===== src/rtl/pmm_arb_pkg.sv =====
// Shared definitions for the PMM port arbiter: FSM states, parameter
// defaults, the abort fill byte and a saturating counter helper.
package pmm_arb_pkg;

  localparam int DEFAULT_NUM_PORTS = 4;
  localparam int DEFAULT_TIMEOUT   = 1024;

  localparam logic [7:0] ABORT_FILL_BYTE = 8'h00;

  typedef enum logic [1:0] {
    ST_IDLE  = 2'd0,
    ST_XFER  = 2'd1,
    ST_ABORT = 2'd2
  } arb_state_e;

  // 16-bit event counter add that sticks at 0xFFFF instead of wrapping.
  function automatic logic [15:0] sat_add16(input logic [15:0] a, input logic [3:0] b);
    logic [16:0] sum;
    sum = {1'b0, a} + {13'd0, b};
    return sum[16] ? 16'hFFFF : sum[15:0];
  endfunction

endpackage


===== src/rtl/pmm_rr_arbiter.sv =====
// Combinational round-robin picker: scans the request mask starting at
// the base index and returns the first requester as one-hot and index.
module pmm_rr_arbiter #(
  parameter int N  = 4,
  parameter int IW = $clog2(N)
) (
  input  logic [N-1:0]  req,
  input  logic [IW-1:0] base,
  output logic [N-1:0]  grant,
  output logic [IW-1:0] grant_idx
);

  logic [IW-1:0] idx;
  logic          found;

  // First requester at or after base, wrapping modulo N.
  always_comb begin
    // NOTE: every output of a combinational block gets a default first, so no path leaves it unassigned and infers a latch.
    grant     = '0;
    grant_idx = '0;
    found     = 1'b0;
    idx       = '0;
    for (int i = 0; i < N; i++) begin
      idx = IW'((int'(base) + i) % N);
      if (!found && req[idx]) begin
        found      = 1'b1;
        grant[idx] = 1'b1;
        grant_idx  = idx;
      end
    end
  end

endmodule


===== src/rtl/pmm_port_arbiter.sv =====
// Packet-level arbiter that merges NUM_PORTS byte streams into the single
// PMM payload input. A port owns the PMM from its sop byte to its eop byte;
// a stalled owner is aborted after TIMEOUT idle cycles with a fill byte.
module pmm_port_arbiter
  import pmm_arb_pkg::*;
#(
  parameter int NUM_PORTS = DEFAULT_NUM_PORTS,
  parameter int TIMEOUT   = DEFAULT_TIMEOUT
) (
  input  logic                       clk,
  input  logic                       rst,
  input  logic [8*NUM_PORTS-1:0]     req_payload,
  input  logic [NUM_PORTS-1:0]       req_valid,
  input  logic [NUM_PORTS-1:0]       req_sop,
  input  logic [NUM_PORTS-1:0]       req_eop,
  output logic [NUM_PORTS-1:0]       req_ready,
  input  logic                       pmm_ready,
  output logic [7:0]                 pmm_payload,
  output logic                       pmm_payload_valid,
  output logic                       pmm_start_of_packet,
  output logic                       pmm_end_of_packet,
  output logic [$clog2(NUM_PORTS)-1:0] grant_port,
  output logic                       busy,
  output logic [15:0]                abort_count,
  output logic [15:0]                drop_count
);

  localparam int IW = $clog2(NUM_PORTS);
  localparam int TW = (TIMEOUT > 0) ? $clog2(TIMEOUT + 1) : 1;

  arb_state_e     state;
  logic [IW-1:0]  last_grant;
  logic           first_beat;
  logic [TW-1:0]  idle_cnt;

  logic [NUM_PORTS-1:0] candidates;
  logic [NUM_PORTS-1:0] drop_mask;
  logic [NUM_PORTS-1:0] arb_grant;
  logic [IW-1:0]        arb_idx;
  logic [IW-1:0]        rr_base;
  logic                 arb_any;
  logic                 sel_valid;
  logic                 sel_sop;
  logic                 sel_eop;
  logic [7:0]           sel_byte;
  logic                 accept;
  logic [3:0]           drop_num;

  // Packet heads compete for the PMM; headless bytes in IDLE are orphans.
  assign candidates = req_valid & req_sop;
  assign drop_mask  = (state == ST_IDLE && pmm_ready) ? (req_valid & ~req_sop) : '0;
  assign drop_num   = 4'($countones(drop_mask));

  assign rr_base = (last_grant == IW'(NUM_PORTS - 1)) ? '0 : last_grant + IW'(1);

  pmm_rr_arbiter #(.N(NUM_PORTS), .IW(IW)) u_rr (
    .req       (candidates),
    .base      (rr_base),
    .grant     (arb_grant),
    .grant_idx (arb_idx)
  );

  assign arb_any = |arb_grant;

  // The owning port's beat, selected by the registered grant.
  assign sel_valid = req_valid[grant_port];
  assign sel_sop   = req_sop[grant_port];
  assign sel_eop   = req_eop[grant_port];
  assign sel_byte  = req_payload[{grant_port, 3'b000} +: 8];
  assign accept    = (state == ST_XFER) && pmm_ready && sel_valid;

  assign busy = !rst && (state != ST_IDLE);

  // Ready: orphans are drained in IDLE, only the owner moves in XFER, nobody in ABORT.
  always_comb begin
    req_ready = '0;
    if (!rst) begin
      case (state)
        ST_IDLE: req_ready = drop_mask;
        ST_XFER: req_ready[grant_port] = pmm_ready;
        default: req_ready = '0;
      endcase
    end
  end

  // Arbitration FSM, registered PMM output stage and event counters.
  always_ff @(posedge clk) begin
    // NOTE: state is updated with non-blocking assignments so every register samples pre-edge values regardless of statement order.
    if (rst) begin
      state               <= ST_IDLE;
      last_grant          <= IW'(NUM_PORTS - 1);
      grant_port          <= '0;
      first_beat          <= 1'b0;
      idle_cnt            <= '0;
      pmm_payload         <= 8'h00;
      pmm_payload_valid   <= 1'b0;
      pmm_start_of_packet <= 1'b0;
      pmm_end_of_packet   <= 1'b0;
      abort_count         <= '0;
      drop_count          <= '0;
    end else begin
      pmm_payload_valid   <= 1'b0;
      pmm_start_of_packet <= 1'b0;
      pmm_end_of_packet   <= 1'b0;
      drop_count          <= sat_add16(drop_count, drop_num);

      case (state)
        ST_IDLE: begin
          if (pmm_ready && arb_any) begin
            grant_port <= arb_idx;
            first_beat <= 1'b1;
            idle_cnt   <= '0;
            state      <= ST_XFER;
          end
        end

        ST_XFER: begin
          if (accept) begin
            pmm_payload         <= sel_byte;
            pmm_payload_valid   <= 1'b1;
            pmm_start_of_packet <= sel_sop & first_beat;
            pmm_end_of_packet   <= sel_eop;
            first_beat          <= 1'b0;
            idle_cnt            <= '0;
            if (sel_eop) begin
              last_grant <= grant_port;
              state      <= ST_IDLE;
            end
          end else if (pmm_ready && TIMEOUT != 0) begin
            idle_cnt <= idle_cnt + TW'(1);
            if (idle_cnt == TW'(TIMEOUT - 1)) begin
              state <= ST_ABORT;
            end
          end
        end

        ST_ABORT: begin
          if (pmm_ready) begin
            pmm_payload       <= ABORT_FILL_BYTE;
            pmm_payload_valid <= 1'b1;
            pmm_end_of_packet <= 1'b1;
            abort_count       <= sat_add16(abort_count, 4'd1);
            last_grant        <= grant_port;
            state             <= ST_IDLE;
          end
        end

        default: state <= ST_IDLE;
      endcase
    end
  end

endmodule


===== config.mk =====
export PLATFORM = ihp-sg13g2
export DESIGN_NAME = pmm_port_arbiter
export DESIGN_NICKNAME = d
export VERILOG_FILES = /design/src/rtl/pmm_arb_pkg.sv /design/src/rtl/pmm_rr_arbiter.sv /design/src/rtl/pmm_port_arbiter.sv
export SDC_FILE = /design/constraint.sdc
export NUM_CORES = 1
export LEC_CHECK = 0
export BUFFER_PORTS_ARGS = -buffer_cell sg13g2_buf_2
export CORE_UTILIZATION = 55
export CTS_CLUSTER_SIZE = 5
export DETAILED_ROUTE_END_ITERATION = 8
export PLACE_DENSITY = 0.94
export SETUP_SLACK_MARGIN = 0.2
export SYNTH_ARGS = -nofsm -noshare
export SYNTH_HDL_FRONTEND = slang
export SYNTH_SLANG_ARGS = --single-unit

===== constraint.sdc =====
create_clock -name clk -period 1.96 [get_ports clk]
set_input_delay 0.294 -clock clk [delete_from_list [all_inputs] [get_ports clk]]
set_output_delay 0.294 -clock clk [all_outputs]
set_load 0.005 [all_outputs]

# After elaboration in Yosys (flattened, before gate mapping)

Index checks and enable logic that the tools add are counted.

Register bits after elaboration: 61
Bits of input ports: 47
Output and inout port bits: 50
Word-level logic and storage cells: 150

$add $sub $neg: 10
$lt $le $gt $ge: 10
Eq/ne operators: 11
Shifts and indexed selects: 1
Muxes and demuxes: 67
Bitwise logic cells: 10
Reduce and logical (&&, ||, !) cells: 30

Operators with widths:

| cell                                                       | number |
|---|---|
| 2-to-1 mux 11 bit                                          | 3 |
| 2-to-1 mux 16 bit                                          | 2 |
| indexed part select 32 x 6 -> 8 bit                        | 1 |
| 2-to-1 mux 2 bit                                           | 14 |
| 2-to-1 mux 4 bit                                           | 6 |
| one-hot mux 11 bit (2 select lines)                        | 1 |
| 2-to-1 mux 1 bit                                           | 20 |
| adder 16 x 1 -> 17 bit, second input constant              | 1 |
| adder 16 x 3 -> 17 bit                                     | 1 |
| 2-to-1 mux 8 bit                                           | 2 |
| one-hot mux 8 bit (2 select lines)                         | 1 |
| less-than comparator 2 x 3 -> 1 bit, second input constant | 5 |
| binary-select mux 1 bit (select 2 bit)                     | 7 |
| logical AND 1 bit                                          | 13 |
| AND 4 bit                                                  | 3 |
| bitwise OR 4 bit                                           | 3 |
| adder 11 x 1 -> 11 bit, second input constant              | 1 |
| equality test 11 x 10 -> 1 bit, second input constant      | 1 |
| demux 1 bit (select 2 bit)                                 | 5 |
| >= comparator 2 x 1 -> 1 bit, second input constant        | 5 |
| AND reduction 3 bit                                        | 3 |
| one-hot mux 4 bit (2 select lines)                         | 1 |
| != test 2 bit, second input constant                       | 3 |
| != test 3 bit, second input constant                       | 2 |
| 22 further kinds                                           | 35 |

# Longest topological paths before layout

Gate-level depths: netlist of the first run.

Depth after elaboration: 18
Gate-level depth with buffers: 12
Mapped depth without buffers: 7

# Modules after synthesis

A second synthesis of the first run with hierarchy kept.

Cell total of the unflattened synthesis: 448
Area total of the unflattened synthesis: 7006.9 um^2

By module, submodules not included:

| module           | times used | cells an instance | area each (um^2) | seq. area each (um^2) |
|---|---|---|---|---|
| pmm_port_arbiter | 1          | 417               | 6680.4           | 2988.3 |
| pmm_rr_arbiter   | 1          | 31                | 326.5            | 0.0 |

# Worst setup path before layout of the first run

Ideal clock, no wire load.

Path kind: input to register
From: in pmm_ready
To: reg drop_count[10]
Setup time: 0.126 ns
Arrival time: 1.347 ns
Required time: 1.834 ns
Slack: 0.487 ns
Cell stages on the path: 12
Buffers on the path: 5
Path through: buf_8 nor2b_2 and2_1 buf_8 nand2_1 o21ai_1 buf_4 or2_2 buf_8 nand4_1 buf_4 a21oi_1

Word-level cells in the longest chain between the ends: 6
Elaborated cells on any way between the ends: 7
Classes of those cells: add/sub: 4; mux: 2; reduce/logical: 1

RTL lines:

| item                                           | RTL line                | source |
|---|---|---|
| start: declaration                             | pmm_port_arbiter.sv:17  | `input logic pmm_ready,` |
| logical AND 1 bit (*)                          | pmm_port_arbiter.sv:51  | `assign drop_mask = (state == ST_IDLE && pmm_ready) ? (req_valid & ~req_sop) : '0;` |
| 2-to-1 mux 4 bit (*)                           | pmm_port_arbiter.sv:51  |  |
| adder 1 x 1 -> 2 bit (not written as such)     | pmm_port_arbiter.sv:52  | `assign drop_num = 4'($countones(drop_mask));` |
| adder 2 x 2 -> 3 bit (not written as such) (*) | pmm_port_arbiter.sv:52  |  |
| adder 16 x 3 -> 17 bit (*)                     | pmm_arb_pkg.sv:19       | `sum = {1'b0, a} + {13'd0, b};` |
| 2-to-1 mux 16 bit (*)                          | pmm_arb_pkg.sv:20       | `return sum[16] ? 16'hFFFF : sum[15:0];` |
| end signal: assignment                         | pmm_port_arbiter.sv:105 | `drop_count <= sat_add16(drop_count, drop_num);` |
| end: declaration                               | pmm_port_arbiter.sv:25  | `output logic [15:0] drop_count` |

Mark *: on every way between the ends. The rest lies on a longest branch, timed or not.
A chain may end at the register's enable or synchronous reset.

# Worst setup path after layout of the first run

From: reg state[0]
To: reg drop_count[11]

Word-level cells in the longest chain between the ends: 7
Elaborated cells on any way between the ends: 8
Classes of those cells: add/sub: 4; mux: 2; reduce/logical: 2

RTL lines:

| item                                           | RTL line                | source |
|---|---|---|
| start: declaration                             | pmm_port_arbiter.sv:31  | `arb_state_e state;` |
| start signal: assignment                       | pmm_port_arbiter.sv:90  | `state <= ST_IDLE;` |
| start signal: assignment                       | pmm_port_arbiter.sv:113 | `state <= ST_XFER;` |
| start signal: assignment                       | pmm_port_arbiter.sv:127 | `state <= ST_IDLE;` |
| zero test 2 bit (*)                            | pmm_port_arbiter.sv:51  |  |
| logical AND 1 bit (*)                          | pmm_port_arbiter.sv:51  |  |
| 2-to-1 mux 4 bit (*)                           | pmm_port_arbiter.sv:51  |  |
| adder 1 x 1 -> 2 bit (not written as such)     | pmm_port_arbiter.sv:52  |  |
| adder 2 x 2 -> 3 bit (not written as such) (*) | pmm_port_arbiter.sv:52  |  |
| adder 16 x 3 -> 17 bit (*)                     | pmm_arb_pkg.sv:19       |  |
| 2-to-1 mux 16 bit (*)                          | pmm_arb_pkg.sv:20       |  |

Marked as above.

==> flow_summary.yaml, run 1 <==
synthesis:
  synth-seq-cells: 61
  synth_area_per_cell_sq_um: 16.43
  ys_seq_area_share_pct: 44.27
  yosysTopAreaCell: "dfrbpq_1"
  syn-cell-area_sq_um: 6751
  ys.flop_type: "dfrbpq_1"
  synthCells: 411
  yosysWarnings: 1
  synth_top_area_share_pct: 44.27
  synthDistinctLibCells: 35
  synthTopCellsByArea: "dfrbpq_1, a21oi_1, mux4_1, o21ai_1, nand2_1"
worst_setup_path:
  worst-path-buf-inv: 2
  crit_required_ns: 2.13
  endpoint_kind: "flop"
  cp_top_family: "simple AND/OR/NAND/NOR gates"
  crit_chain: "inv_1, nand2_1, nor2_2, and3_1, or2_2, buf_1, nand3_1, a221oi_1"
  setup.worst_path.start_class: "flop"
  cp_max_fo: 8
  worst_path_largest_cell_delay_ns: 0.23
  crit_slowest_cell: "and3_1"
  path_class: "flop to flop"
  cp.arrival_ns: 1.77
final_layout:
  layout.nets: 628
  drive_gt1_share_pct: 21.82
  final_common_cell: "buf_2"
  syn_to_final_growth_pct: 22.79
  final_cells: 582
  nFillCells: 538
  layout_common_cells: "buf_2, dfrbpq_1, tiehi, a21oi_1, o21ai_1"
  stdcell_area_sq_um: 8290
  utilization_pct: 70.95
  antenna_cells: 0
sta:
  fmax_mhz: 625.7
  finalMaxSlewViolations: 0
  finClkSkew_ns: 0.002462
  maxSlewHeadroom_pct: 89.47
  final.setup.tns_ns: 0
  drv_fanout: 1
  setup_viol: 0
  hold_violations: 0
  fin_crit_sh_pct: 81.54
  rsz0062_at_grt: "false"
  worstMarginPinSlew_ns: 0.2641
  period_needed_ns: 1.598
  layout_setup_ws_ns: 0.3618
place:
  post-place-ws_ns: 0.1905
  dp_cells: 562
  place_area_sq_um: 7882
  dp_hpwl_mm: 11.40
  place.gp.congestion: 0.5159
  numPortBuffers: 96
global_route:
  grt_pass1_wl_mm: 22.80
  grt_pass1_vias: 3485
  groute.usage.overall_pct: 9.413
  globalRouteOverflowTotal: 0
  antenna_found_initial: 0
  grt_max_degree: 17
clocking:
  cts_resized: 0
  clock_sinks: 61
  htree_levels: 4
  clock_latency_ns: 0.33
  holdBufCountCts: 0
  cts_made_buffers: 17
  post_cts.repair.setup_buffers: 0
  clk_pin_slew_worst_paths_ns: 0.03
  clockBufferDepth: 2
  cts_tree: "done"
  root_buffer: "buf_4"
detailed_routing:
  drt_iter0_markers: 291
  viasPerCell: 6.103
  drt-total-wl_mm: 14.34
  wire_per_inst_um: 24.63
  detail-route-antenna-nets: 0
  dr.pass1.iters: 4
  drc: 0
  vias: 3552
die:
  initial_core_util_pct: 57.78
  die_x_um: 145.8
  row_count: 28
  io_pins: 97
  taps: 0
  core_sq_um: 11680
  die-height_um: 145.8
  die_area_sq_um: 21260
status:
  status: "complete, but fails checks"
  violations: "fanout limit"
min_path:
  hold_class: "input pin to flop"
pwr:
  p_leak_nw: 263.8
  ir_drop_mv: 4.777
  power-per-cell-area_nw_per_um2: 357.3
job:
  maxCapViolations: 0
-- per-layer routing --
layer   vias to the layer above  wire length (um)  GRT usage, %
Metal1                     1790                 -             -
Metal2                     1617              8019         26.23
Metal3                      145              5455         12.65
Metal4                        0               863        0.5411
Metal5                        -                 0             0
-- kinds of logic (layout without fill, tap and decap cells) --
group,count (synthesis),count (layout),share of synthesized area [%]
XOR/XNOR,22,22,4.730
flip-flops,61,61,44.27
buffers and inverters,46,157,6.504
AND/OR/NAND/NOR,160,160,22.04
AO/OA/AOI/OAI,108,108,15.61
multiplexers,13,13,6.746
other,1,61,0.1075
-- registers in the layout, indices dropped and copies added, names as in the netlist, 2 cells and up --
name	count
abort_count	16
drop_count	16
grant_port	2
idle_cnt	11
last_grant	2
pmm_payload	8
state	2
-- synthesized netlist by cell type (10+ instances only) --
cell,number
a21oi_1,51
a22oi_1,15
and2_1,22
buf_1,11
dfrbpq_1,61
inv_1,19
mux4_1,11
nand2_1,29
nand3_1,22
nor2_1,25
o21ai_1,32
xnor2_1,12
xor2_1,10
-- where the power goes --
part	switching (W)	internal [W]	total, W
combinational	0.000145	0.000128	0.000273
clock	0.000345	0.000618	0.000962
sequential	0.0000160	0.00171	0.00173
-- layout make-up --
class | instances | area, sq um | share of cell area, %
tie cells | 61 | 442.7 | 5.340
clock buffers | 17 | 391.9 | 4.728
flip-flops and latches | 61 | 2988 | 36.05
clock inverters | 3 | 16.33 | 0.1970
inverters | 19 | 103.4 | 1.248
repair buffers | 118 | 1031 | 12.43
multi-input cells | 303 | 3317 | 40.01
-- path summary, 6_finish.rpt --
check | to | slack [ns] | depth (start not counted) | start
max | drop_count[11] | 0.36 | 8 | state[0]
min | idle_cnt[7] | 0.15 | 2 | rst
max reg2reg | drop_count[11] | 0.36 | 8 | state[0]
min reg2reg | pmm_start_of_packet | 0.30 | 1 | first_beat
-- metrics by stage --
stage	power, W	hold WS (ns)
floorplan	0.001935	0.2619
global placement	0.001998	0.2796
detailed placement	0.002008	0.2829
CTS	0.002977	0.1391
global route	0.003056	0.1391
finish	0.002962	0.1489
No activity file was read; power rests on OpenSTA's default activity.
==> run 2, diff against run 1 <==
Settings changed: ABC_AREA set to 1, CORE_UTILIZATION 55 to 49, PLACE_DENSITY 0.94 to 0.9.
Clock period 1.96 ns to 1.34 ns, I/O delays scaled along.
==> flow_summary.yaml, run 2 <==
die:
  core_sq_um: 12950
  initial_core_util_pct: 50.00
  row_count: 30
  die_area_sq_um: 22490
  die_x_um: 150.0
  taps: 0
  die-height_um: 150.0
  io_pins: 97
global_route:
  globalRouteOverflowTotal: 0
  grt_max_degree: 17
  antenna_found_initial: 0
  groute.usage.overall_pct: 11.96
  grt_pass1_vias: 4387
  grt_pass1_wl_mm: 29.85
detailed_routing:
  drt_iter0_markers: 480
  wire_per_inst_um: 26.43
  drt-total-wl_mm: 22.18
  detail-route-antenna-nets: 0
  dr.pass1.iters: 4
  vias: 4887
  viasPerCell: 5.825
  drc: 0
sta:
  period_needed_ns: 2.248
  worstMarginPinSlew_ns: 0.2495
  hold_violations: 0
  drv_fanout: 1
  maxSlewHeadroom_pct: 90.05
  fmax_mhz: 444.8
  layout_setup_ws_ns: -0.9083
  finalMaxSlewViolations: 0
  setup_viol: 52
  fin_crit_sh_pct: 167.8
  finClkSkew_ns: 0.007187
  rsz0062_at_grt: "true"
worst_setup_path:
  cp.arrival_ns: 2.45
  crit_chain: "nor2_2, nand4_1, inv_2, a21oi_2, xnor2_1, nor2b_2, nor2b_2, nor3_2, nand4_1, buf_1, buf_2, buf_1, buf_1, buf_1, buf_1, buf_2, o21ai_1, nand2b_1, a21oi_2"
  cp_top_family: "simple AND/OR/NAND/NOR gates"
  path_class: "flop to flop"
  path_common_cell: "buf_1"
  cp_max_fo: 4
  setup.worst_path.start_class: "flop"
  crit_required_ns: 1.54
  worst_path_largest_cell_delay_ns: 0.25
  endpoint_kind: "flop"
  worst-path-buf-inv: 8
  crit_slowest_cell: "nand4_1"
synthesis:
  ys_seq_area_share_pct: 46.14
  synth_top_area_share_pct: 46.14
  yosys.area_share.simple_pct: 22.05
  synth_comb_area_leader: "simple AND/OR/NAND/NOR gates"
  synthMuxAreaShare_pct: 0
  yosysTopAreaCell: "dfrbpq_1"
  synth-compound-area-share_pct: 19.51
  yosys.cell_count.top_type: "nand2_1"
  yosysWarnings: 1
  synthXorXnorAreaFrac_pct: 4.706
  synthCells: 452
  synth-seq-cells: 61
  ys.flop_type: "dfrbpq_1"
  synthTopCellsByArea: "dfrbpq_1, a21oi_1, nand2_1, inv_1, xnor2_1"
  syn-cell-area_sq_um: 6477
  synthDistinctLibCells: 30
  synth_area_per_cell_sq_um: 14.33
  synthTopCellsByCount: "nand2_1, a21oi_1, dfrbpq_1"
final_layout:
  final_common_cell: "buf_1"
  nFillCells: 447
  antenna_cells: 0
  syn_to_final_growth_pct: 61.18
  layout_common_cells: "buf_1, buf_2, tiehi, dfrbpq_1, a21oi_2"
  reg_top3: "abort_count x16, drop_count x16, idle_cnt x11"
  final_cells: 839
  drive_gt1_share_pct: 35.40
  layout.nets: 873
clocking:
  cts_made_buffers: 17
  root_buffer: "buf_4"
  holdBufCountCts: 0
  cts_tree: "done"
  clock_sinks: 61
  clk_pin_slew_worst_paths_ns: 0.04
  htree_levels: 4
  clock_latency_ns: 0.33
  clockBufferDepth: 2
pwr:
  ir_drop_mv: 8.681
  power-per-cell-area_nw_per_um2: 464.7
  p_leak_nw: 254.2
place:
  dp_cells: 711
  numPortBuffers: 96
  dp_hpwl_mm: 12.64
  post-place-ws_ns: -0.8148
  place.gp.congestion: 0.5848
status:
  violations: "fanout limit, setup timing"
  status: "complete, but fails checks"
min_path:
  hold_class: "input pin to flop"
job:
  maxCapViolations: 0
-- run 2: report_power, final --
part	total (W)	internal, W	switching, W
logic	0.000724	0.000309	0.000415
registers	0.00253	0.00251	0.0000221
clock network	0.00160	0.00101	0.000591
-- run 2: area by class of cell --
type | count | area, sq um | area share (%)
inverters | 61 | 397.4 | 3.806
flip-flops and latches | 61 | 3003 | 28.76
clock buffers | 29 | 479.0 | 4.588
repair buffers | 311 | 2694 | 25.81
multi-input cells | 313 | 3407 | 32.64
tie cells | 61 | 442.7 | 4.241
clock inverters | 3 | 16.33 | 0.1564
-- run 2: worst paths after layout --
| path | start | end | cells past startpoint | slack [ns] |
|---|---|---|---|---|
| max | state[1] | drop_count[8] | 19 | -0.91 |
| min | rst | abort_count[4] | 2 | 0.07 |
| max reg2reg | state[1] | drop_count[8] | 19 | -0.91 |
| min reg2reg | idle_cnt[8] | idle_cnt[8] | 2 | 0.31 |
-- run 2: routing by layer --
| metal | share of wire, % | wire length, um | global-route usage [%] | vias up |
|---|---|---|---|---|
| Metal3 | 36 | 8088 | 15.23 | 386 |
| Metal5 | 0.054 | 12 | 0 | - |
| Metal2 | 51 | 11320 | 33.44 | 2237 |
| Metal1 | - | - | - | 2260 |
| Metal4 | 12 | 2749 | 1.462 | 4 |
-- run 2: metrics by stage --
stage	hold WS, ns	setup TNS (ns)	area (sq um)	utilization (%)	power, W
floorplan	0.2623	-19.46	7112	-	0.002841
global placement	0.2709	-20.76	8689	67.07	0.003043
detailed placement	0.2861	-25.65	8689	67.07	0.003066
CTS	0.05346	-22.49	9952	76.82	0.004709
global route	0.04124	-38.94	10440	80.59	0.005007
finish	0.06678	-32.73	10440	80.59	0.004852
-- run 2: what timing repair did --
action / 4_1_cts / 5_1_grt
setup buffers: 65 / 31
pin swaps: 29 / 40
endpoints found under the setup margin: 64 / 65
gates resized for setup: 64 / 69
-- run 2: kinds of logic (layout without fill, tap and decap cells) --
kind of cell,after synthesis,in the layout
other cells,1,61
xor+xnor,21,21
compound gates,122,122
flops,61,61
simple gates,170,170
buf+inv,77,404
==> run 3, diff against run 2 <==
Clock period 1.34 ns to 1.9 ns, I/O delays scaled along.
==> flow_summary.yaml, run 3 (same netlist as run 2, synthesis figures left out) <==
status:
  status: "complete, but fails checks"
  violations: "fanout limit, setup timing"
sta:
  worstMarginPinSlew_ns: 0.2710
  drv_fanout: 1
  rsz0062_at_grt: "true"
  hold_violations: 0
  finClkSkew_ns: 0.01093
  holdWs_ns: 0.1597
  period_needed_ns: 2.343
  maxSlewHeadroom_pct: 89.19
  finalMaxSlewViolations: 0
  layout_setup_ws_ns: -0.4431
  fin_crit_sh_pct: 123.3
  fmax_mhz: 426.8
  setup_viol: 32
pwr:
  clkPwrFrac_pct: 31.6
  p_leak_nw: 297.0
  sequentialPowerShare_pct: 53.9
  p_sw_share_pct: 21.58
  power_frac_comb_pct: 14.4
  p_int_w: 0.002601
  switchingPower_w: 0.0007159
  ir_drop_mv: 5.798
  power-per-cell-area_nw_per_um2: 344.7
worst_setup_path:
  cp.arrival_ns: 2.55
  crit_required_ns: 2.10
  rr_endpoint: "drop_count[13]"
  cp_max_fo: 3
  endpoint_kind: "flop"
  setup.worst_path.start_class: "flop"
  cp-endpoint: "drop_count[13]"
  reg2reg_depth: 15
  path_class: "flop to flop"
  reg2reg_slack_ns: -0.44
  crit_start: "state[0]"
  worstReg2RegStart: "state[0]"
global_route:
  grt_pass1_wl_mm: 30.54
  grt_max_degree: 17
  antenna_found_initial: 0
  groute.usage.overall_pct: 12.36
  globalRouteOverflowTotal: 0
  grt_pass1_vias: 4347
place:
  dp_cells: 666
  post-place-ws_ns: -0.3018
  dp_hpwl_mm: 12.16
  place_area_sq_um: 8286
  numPortBuffers: 96
  place.gp.congestion: 0.6203
detailed_routing:
  routed-wl-metal4_mm: 4.021
  vias: 4771
  drc: 0
  dr.pass1.iters: 5
  dr_wl_metal3_mm: 7.895
  viasPerCell: 6.387
  wl_metal2_mm: 10.43
  wire_per_inst_um: 29.96
  detail-route-antenna-nets: 0
  drt-total-wl_mm: 22.38
  drt_iter0_markers: 534
clocking:
  holdBufCountCts: 0
  htree_levels: 4
  clk_pin_slew_worst_paths_ns: 0.04
  root_buffer: "buf_4"
  clock_sinks: 61
  clock_latency_ns: 0.33
  cts_tree: "done"
  cts_made_buffers: 17
  clockBufferDepth: 2
die:
  die-height_um: 150.0
  core_sq_um: 12950
  die_area_sq_um: 22490
  die_x_um: 150.0
  taps: 0
  io_pins: 97
  row_count: 30
  initial_core_util_pct: 50.00
job:
  maxCapViolations: 0
final_layout:
  layout.nets: 793
  drive_gt1_share_pct: 35.74
  antenna_cells: 0
  layout_common_cells: "buf_2, buf_1, tiehi, dfrbpq_1, inv_1"
  syn_to_final_growth_pct: 48.57
  stdcell_area_sq_um: 9624
  reg_top3: "abort_count x16, drop_count x16, idle_cnt x11"
  final_cells: 747
min_path:
  hold_start: "rst"
  hold_class: "input pin to flop"
  whs_path_depth: 2
-- run 3: cell types whose count changed in the layout (fill, tap and decap cells not counted), moves of 3 or more --
cell	change
nand2_2	+8
nor3_2	-4
a21oi_2	-3
buf_1	-70
nand2_1	-8
nor3_1	+4
buf_2	-17
a21oi_1	+3
inv_1	+8
inv_2	-8
-- run 3: how the worst min path moves through the flow --
| stage | to | slack, ns |
|---|---|---|
| after floorplan | pmm_start_of_packet | 0.26 |
| after global placement | pmm_start_of_packet | 0.27 |
| after detailed placement | pmm_start_of_packet | 0.28 |
| after CTS | grant_port[1] | 0.14 |
| after global routing | grant_port[1] | 0.15 |
| final | grant_port[1] | 0.16 |
-- run 3: stage by stage --
step / TNS, ns / total power, W / util [%]
after floorplan: -4.472 / 0.002000 / -
after global placement: -2.338 / 0.002130 / 63.96
after detailed placement: -5.885 / 0.002147 / 63.96
after CTS: -2.839 / 0.003204 / 71.55
after global routing: -13.93 / 0.003398 / 74.29
final: -8.589 / 0.003317 / 74.29
-- run 3: worst max-delay path, cell delays in order, from the launching register on --
cell and delay [ns]:
dfrbpq_2 0.20, nor3_2 0.15, nand3_1 0.22, inv_1 0.13, a21oi_2 0.06, xnor2_1 0.12
nor2b_2 0.14, nor2b_2 0.05, nor3_2 0.10, nand4_1 0.17, nor3_2 0.15, nand4_1 0.19
nor3_2 0.12, nand3_1 0.18, buf_2 0.15, a21oi_2 0.09
-- run 3: power by group through the flow --
stage,clock network [W],logic [W],registers (W)
final,0.00105,0.000479,0.00179
after global routing,0.00110,0.000510,0.00179
after CTS,0.00102,0.000402,0.00179
after detailed placement,0,0.000344,0.00180
after global placement,0,0.000329,0.00180
after floorplan,0,0.000202,0.00180
-- run 3: final cells by class --
cell class	instances	area [sq um]
inverters	61	382.8
flip-flops and latches	61	3001
clock buffers	17	391.9
fillers	478	3331
clock inverters	3	16.33
repair buffers	231	1998
multi-input cells	313	3391
tie cells	61	442.7
-- run 3: what timing repair did --
item	in CTS	in global routing
pin swaps	27	26
resized for setup	55	57
setup buffers	47	14
setup endpoints to repair	45	54
-- run 3: layer usage --
layer	vias up	part of all wire [%]	track usage, %
Metal3	501	35	15.28
Metal4	12	18	3.933
Metal2	2183	47	32.72
Metal5	-	0.16	0
Metal1	2075	-	-
